===== src/rtl/led_digit_scan_ctrl_if.sv =====
// Load port bundle for the seven-segment scan controller.
// Carries a 16-bit four-digit display word over a valid/ready handshake.
interface led_digit_scan_ctrl_if;
    logic        load_valid;
    logic [15:0] load_data;
    logic        load_ready;

    modport master (
        output load_valid,
        output load_data,
        input  load_ready
    );

    modport slave (
        input  load_valid,
        input  load_data,
        output load_ready
    );
endinterface


===== src/rtl/led_digit_scan_ctrl.sv =====
// Four-digit seven-segment scan scheduler with guard blanking and tear-free loads.
// Optional macro BRIGHTNESS_EN adds a per-slot PWM brightness input.
module led_digit_scan_ctrl #(
    parameter int SLOT_CYCLES  = 1000,
    parameter int GUARD_CYCLES = 16,
    parameter int CNT_W        = 16
) (
    input  logic                        clk,
    input  logic                        reset,
    input  logic                        enable,
`ifdef BRIGHTNESS_EN
    input  logic [3:0]                  bright,
`endif
    led_digit_scan_ctrl_if.slave        ld,
    output logic                        an3,
    output logic                        an2,
    output logic                        an1,
    output logic                        an0,
    output logic [3:0]                  char,
    output logic                        frame_start
);

    typedef enum logic [1:0] {
        IDLE  = 2'd0,
        GUARD = 2'd1,
        DRIVE = 2'd2
    } state_e;

    localparam logic [CNT_W-1:0] GUARD_LAST = CNT_W'(GUARD_CYCLES - 1);
    localparam logic [CNT_W-1:0] SLOT_LAST  = CNT_W'(SLOT_CYCLES - 1);

    state_e           state_q, state_d;
    logic [CNT_W-1:0] cnt_q, cnt_d;
    logic [1:0]       digit_q, digit_d;

    logic [15:0]      disp_q, disp_d;
    logic [15:0]      pend_q, pend_d;
    logic             pend_vld_q, pend_vld_d;
    logic             ready_q, ready_d;
    logic [3:0]       an_q, an_d;
    logic [3:0]       char_q, char_d;
    logic             fs_q, fs_d;

    logic             slot_start;
    logic             frame;
    logic             accept;
    logic             drive_on;

`ifdef BRIGHTNESS_EN
    localparam int D16 = (SLOT_CYCLES - GUARD_CYCLES) / 16;

    logic [3:0]       bright_q, bright_d;
    logic [CNT_W:0]   on_lim;
`endif

    // State register
    always_ff @(posedge clk or negedge reset) begin
        if (!reset) begin
            state_q <= IDLE;
            cnt_q   <= '0;
            digit_q <= '0;
        end else begin
            state_q <= state_d;
            cnt_q   <= cnt_d;
            digit_q <= digit_d;
        end
    end

    // Next-state logic
    always_comb begin
        state_d = state_q;
        cnt_d   = cnt_q + 1'b1;
        digit_d = digit_q;
        if (!enable) begin
            state_d = IDLE;
            cnt_d   = '0;
            digit_d = '0;
        end else begin
            unique case (state_q)
                IDLE: begin
                    state_d = GUARD;
                    cnt_d   = '0;
                    digit_d = '0;
                end
                GUARD: begin
                    if (cnt_q == GUARD_LAST)
                        state_d = DRIVE;
                end
                DRIVE: begin
                    if (cnt_q == SLOT_LAST) begin
                        state_d = GUARD;
                        cnt_d   = '0;
                        digit_d = digit_q + 1'b1;
                    end
                end
                default: begin
                    state_d = IDLE;
                    cnt_d   = '0;
                    digit_d = '0;
                end
            endcase
        end
    end

    // Outputs are computed from the next state so the registered
    // versions line up with the cycle that state occupies.
    always_comb begin
        slot_start = (state_d == GUARD) && (cnt_d == '0);
        frame      = slot_start && (digit_d == 2'd0);
        accept     = ld.load_valid && ready_q;

        pend_d     = pend_q;
        pend_vld_d = pend_vld_q;
        disp_d     = disp_q;

        if (accept) begin
            pend_d     = ld.load_data;
            pend_vld_d = 1'b1;
        end

        if (frame && (pend_vld_q || accept)) begin
            disp_d     = accept ? ld.load_data : pend_q;
            pend_vld_d = 1'b0;
        end else if ((state_q == IDLE) && pend_vld_q) begin
            disp_d     = pend_q;
            pend_vld_d = 1'b0;
        end

        ready_d = !pend_vld_q && !accept;

        char_d = char_q;
        if (slot_start)
            char_d = disp_d[{digit_d, 2'b00} +: 4];

        fs_d = frame;

`ifdef BRIGHTNESS_EN
        bright_d = slot_start ? bright : bright_q;
        on_lim   = (CNT_W+1)'(GUARD_CYCLES + (int'(bright_q) + 1) * D16);
        drive_on = ({1'b0, cnt_d} < on_lim);
`else
        drive_on = 1'b1;
`endif

        an_d = 4'hF;
        if ((state_d == DRIVE) && drive_on)
            an_d = ~(4'b0001 << digit_d);
    end

    always_ff @(posedge clk or negedge reset) begin
        if (!reset) begin
            disp_q     <= '0;
            pend_q     <= '0;
            pend_vld_q <= 1'b0;
            ready_q    <= 1'b1;
            an_q       <= 4'hF;
            char_q     <= '0;
            fs_q       <= 1'b0;
        end else begin
            disp_q     <= disp_d;
            pend_q     <= pend_d;
            pend_vld_q <= pend_vld_d;
            ready_q    <= ready_d;
            an_q       <= an_d;
            char_q     <= char_d;
            fs_q       <= fs_d;
        end
    end

`ifdef BRIGHTNESS_EN
    always_ff @(posedge clk or negedge reset) begin
        if (!reset)
            bright_q <= 4'hF;
        else
            bright_q <= bright_d;
    end
`endif

    assign an3           = an_q[3];
    assign an2           = an_q[2];
    assign an1           = an_q[1];
    assign an0           = an_q[0];
    assign char          = char_q;
    assign frame_start   = fs_q;
    assign ld.load_ready = ready_q;

endmodule

===== src/flat_wrapper.sv =====
// flat-port wrapper written by rule: the top's interface ports become plain ports
module led_digit_scan_ctrl_flat 
#(
    parameter int SLOT_CYCLES  = 1000,
    parameter int GUARD_CYCLES = 16,
    parameter int CNT_W        = 16
)
  (clk, reset, enable, an3, an2, an1, an0, char, frame_start, ld_load_valid, ld_load_data, ld_load_ready);
  led_digit_scan_ctrl_if ld_i ();
  input  logic clk;
  input  logic reset;
  input  logic enable;
  output logic an3;
  output logic an2;
  output logic an1;
  output logic an0;
  output logic [3:0] char;
  output logic frame_start;
  input wire logic [$bits(ld_i.load_valid)-1:0] ld_load_valid;
  input wire logic [$bits(ld_i.load_data)-1:0] ld_load_data;
  output wire logic [$bits(ld_i.load_ready)-1:0] ld_load_ready;
  assign ld_i.load_valid = ld_load_valid;
  assign ld_i.load_data = ld_load_data;
  assign ld_load_ready = ld_i.load_ready;
  led_digit_scan_ctrl #(.SLOT_CYCLES(SLOT_CYCLES), .GUARD_CYCLES(GUARD_CYCLES), .CNT_W(CNT_W)) u_core (.clk(clk), .reset(reset), .enable(enable), .ld(ld_i), .an3(an3), .an2(an2), .an1(an1), .an0(an0), .char(char), .frame_start(frame_start));
endmodule

===== config.mk =====
export PLATFORM = asap7
export DESIGN_NAME = led_digit_scan_ctrl_flat
export DESIGN_NICKNAME = d
export VERILOG_FILES = /design/src/rtl/led_digit_scan_ctrl_if.sv /design/src/rtl/led_digit_scan_ctrl.sv /design/src/flat_wrapper.sv
export SDC_FILE = /design/constraint.sdc
export NUM_CORES = 1
export LEC_CHECK = 0
export ABC_AREA = 1
export ABC_CLOCK_PERIOD_IN_PS = 720
export BUFFER_PORTS_ARGS = -buffer_cell BUFx2_ASAP7_75t_R
export CAP_MARGIN = 10
export CORE_MARGIN = 1.2
export CORE_UTILIZATION = 50
export CORNER = TC
export DETAILED_ROUTE_END_ITERATION = 7
export PLACE_DENSITY = 0.7
export SLEW_MARGIN = 20
export SYNTH_ARGS = -nofsm -noshare
export SYNTH_HDL_FRONTEND = slang
export SYNTH_SLANG_ARGS = --single-unit

===== constraint.sdc =====
# times in ps, capacitances in fF
create_clock -name clk -period 720 [get_ports clk]
set_clock_uncertainty 15 [all_clocks]
set_input_delay 144 -clock clk [delete_from_list [all_inputs] [get_ports clk]]
set_output_delay 144 -clock clk [all_outputs]
set_load 2 [all_outputs]

==> results_dict.tcl <==
set metrics [dict create \
    outcome "completed" \
    drt_pre_antenna_iters 4 \
    n_fill_cell 615 \
    holdPathEnd "u_core.char[0]" \
    cp-start-kind "flip-flop" \
    tns_ps 0 \
    path_max_fanout 17 \
    design_power_total_mw 0.334 \
    hold_buffers 0 \
    synth_area_um2 61.0 \
    rr_endpoint "u_core.char[0]" \
    period_needed_ps 503 \
    max_stage_delay_ps 80 \
    finalHoldViolCount 0 \
    worstSetupPathType "reg2reg" \
    fin_crit_sh_pct 69.8 \
    gp_congestion 0.562 \
    worstHoldStart "u_core.char[0]" \
    netlist_instances 454 \
    numPortBuffers 29 \
    design.die.area_um2 181 \
    comb_power_share_pct 35.4 \
    crit_path_end_kind "flip-flop" \
    overflow 0 \
    core_um2 118 \
    drt_wl_total_um 987 \
    ff2ff_setup_slack_ps 217 \
    p_seq_share_pct 39.5 \
    ioPinCount 30 \
    p_int_mw 0.212 \
    clk_latency_ps 62 \
    synth_seq_cells 63 \
    diodes 0 \
    place_hpwl_um 747 \
    grt_pass1_wl_mm 1.68 \
    dieHeight_um 13.4 \
    relSlewSlack_pct 31.4 \
    hold_class "reg2reg" \
    placedCellCount 600 \
    multiInputGateArea_um2 31.6 \
    finalInstanceArea_um2 68.0 \
    max_freq_mhz 1990 \
    cp_common_cell "AOI21x1" \
    clock_path_buffers 2 \
    p_sw_share_pct 36.5 \
    drc 0 \
    ys_seq_area_share_pct 39.1 \
    yosysWarnings 1 \
    rows 40 \
    clk_pin_slew_worst_paths_ps 21 \
    top_usage_layer "M2" \
    setup_ws_ps 217 \
    clock_power_share_pct 25.0 \
    rr_startpoint "u_core.cnt_q[6]" \
    drt_iter0_drc 78 \
    grt_max_degree 39 \
    htreeDepth 3 \
    cts_resized 0 \
    drive_above_1_share_pct 17.2 \
    vdd_ir_drop_max_mv 2.42 \
    m4_usage_pct 1.41 \
    gr-usage-all-layers_pct 7.15 \
    cts_buffers 9 \
    grt_pass1_vias 3615 \
    final_cell_count_no_fill 616 \
    m3_usage_pct 14.7 \
    switchingPower_mw 0.122 \
    synth_area_per_cell_um2 0.134 \
    die-width_um 13.4 \
    cts_root_buf "BUFx4" \
    cts_setup_buffers 0 \
    rr_worst_depth 13 \
    cts_sinks 63 \
    cap_violations 0 \
    layout.nets 551 \
    crit_chain "NOR2x2 > NAND2x2 > NOR2x2 > AOI21x1 > OAI21x1 > NOR2x1 > NOR3x1 > NAND2x1 > NOR3x2 > NAND3x1 > AOI21x1 > NOR3x1 > AOI21x1" \
    cts_tree "done" \
    via_per_inst 6.08 \
    wl_per_cell_um 1.60 \
    final_antenna_net_count 0 \
    syn2layout_area_growth_pct 11.4 \
    rsz0062_at_grt "no" \
    m2_usage_pct 16.4 \
    worst_pin_slew_ps 219 \
    dr_total_vias 3746 \
    place_area_um2 66.0 \
    register_area_um2 23.9 \
    min_path_cells 2 \
    pwr_density_cell_mw_per_mm2 4920 \
    dpl_worst_slack_ps 161 \
    drv_slew 0 \
    arrival_ps 531 \
    p_leak_nw 44.2 \
    slowest_stage "DFFASRHQNx1" \
    start_util_pct 51.5 \
    final-setup-viol-count 0 \
    synth_cell_types 31 \
    crit_required_ps 748 \
]
metal layers:
| layer | wire (um) | part of all wire (%) |
|---|---|---|
| M6 | 0 | 0 |
| M3 | 497 | 50 |
| M4 | 55 | 5.6 |
| M7 | 0 | 0 |
| M2 | 405 | 41 |
| M5 | 28 | 2.8 |
synth_stat cells, drive strengths merged:
cell / n / area, um2
NOR2: 75 / 6.91
DFFASRHQN: 63 / 23.9
NOR3: 10 / 1.87
OR4: 1 / 0.102
BUF: 28 / 2.39
INV: 67 / 3.08
OA21: 2 / 0.204
AND4: 2 / 0.204
XNOR2: 1 / 0.160
OAI21: 34 / 3.97
AO21: 37 / 3.24
OR2: 1 / 0.0875
TIEHI: 1 / 0.0437
AND2: 16 / 1.46
NAND2: 49 / 4.58
NAND3: 21 / 3.50
XOR2: 5 / 0.802
AOI21: 33 / 3.85
OR3: 5 / 0.437
AND3: 3 / 0.262
worst max path at each step:
stage,startpoint,endpoint,slack [ps]
floorplan,enable,u_core.char[3],208
global placement,enable,u_core.char[1],175
detailed placement,enable,u_core.char[1],161
CTS,u_core.cnt_q[12],u_core.char[3],211
global route,u_core.cnt_q[12],u_core.char[2],189
finish,u_core.cnt_q[6],u_core.char[0],217
power by group through the flow:
stage               clock, mW  combinational [mW]  sequential [mW]
floorplan                   0               0.113            0.133
global placement            0               0.118            0.134
detailed placement          0               0.119            0.135
CTS                    0.0847               0.119            0.132
global route           0.0883               0.126            0.133
finish                 0.0837               0.118            0.132
registers in the layout (all words and copies together) (netlist names):
register              count
u_core.state_q            2
u_core.cnt_q             16
u_core.frame_start        1
u_core.ld.load_ready      1
u_core.an_q               4
u_core.pend_q            16
u_core.disp_q            16
u_core.digit_q            2
u_core.char               4
u_core.pend_vld_q         1
cells by family (layout without fill, tap and decap cells):
group                  count (synthesis)  count (layout)  synth area share [%]
XOR/XNOR                               6               6                  1.58
AO/OA/AOI/OAI                        106             106                  18.4
buffers and inverters                 95             115                  8.96
AND/OR/NAND/NOR                      183             183                  31.8
flip-flops                            63              63                  39.1
other                                  1              63                0.0717
critical path: cells and delay by family, from the launching register on:
kind	cells	cell delay, ps
AOI/OAI and AO/OA	4	123
DFF	1	80
and+or+nand+nor	9	257
through the flow:
stage	utilization, %	hold WS (ps)
global placement	55.8	58.7
detailed placement	55.8	58.7
global route	57.4	60.3
floorplan	-	54.2
finish	57.4	57.3
CTS	57.4	58.5
cell usage in the layout (no fill, tap or decap):
master | synthesis | routed
INVx5 | 1 | 1
OR3x1 | 5 | 5
TIEHIx1 | 1 | 63
NAND2x2 | 5 | 5
NOR3x2 | 2 | 2
AND2x4 | 1 | 1
OAI21x1 | 34 | 34
BUFx3 | 1 | 3
AND4x1 | 2 | 2
NOR3x1 | 8 | 8
INVx1 | 62 | 62
XOR2x2 | 5 | 5
BUFx2 | 24 | 31
OR2x2 | 1 | 1
AND2x2 | 15 | 15
NAND2x1 | 44 | 44
NAND3x2 | 1 | 1
BUFx10 | 0 | 3
NAND3x1 | 20 | 20
AND3x1 | 3 | 3
AOI21x1 | 33 | 33
NOR2x1 | 69 | 69
BUFx4 | 0 | 9
XNOR2x2 | 1 | 1
BUFx8 | 0 | 1
INVx2 | 2 | 2
OA21x2 | 2 | 2
DFFASRHQNx1 | 63 | 63
INVx3 | 2 | 3
NOR2x2 | 6 | 6
AO21x1 | 37 | 37
OR4x1 | 1 | 1
final cells by class:
cell class	count	area share (%)
Tie cell	63	4.05
Clock inverter	1	0.107
Clock buffer	15	2.72
Inverter	67	4.53
Tap cell	80	3.43
Sequential cell	63	35.1
Multi-Input combinational cell	295	46.5
Timing Repair Buffer	32	3.50
No activity file was read; power rests on OpenSTA's default activity.
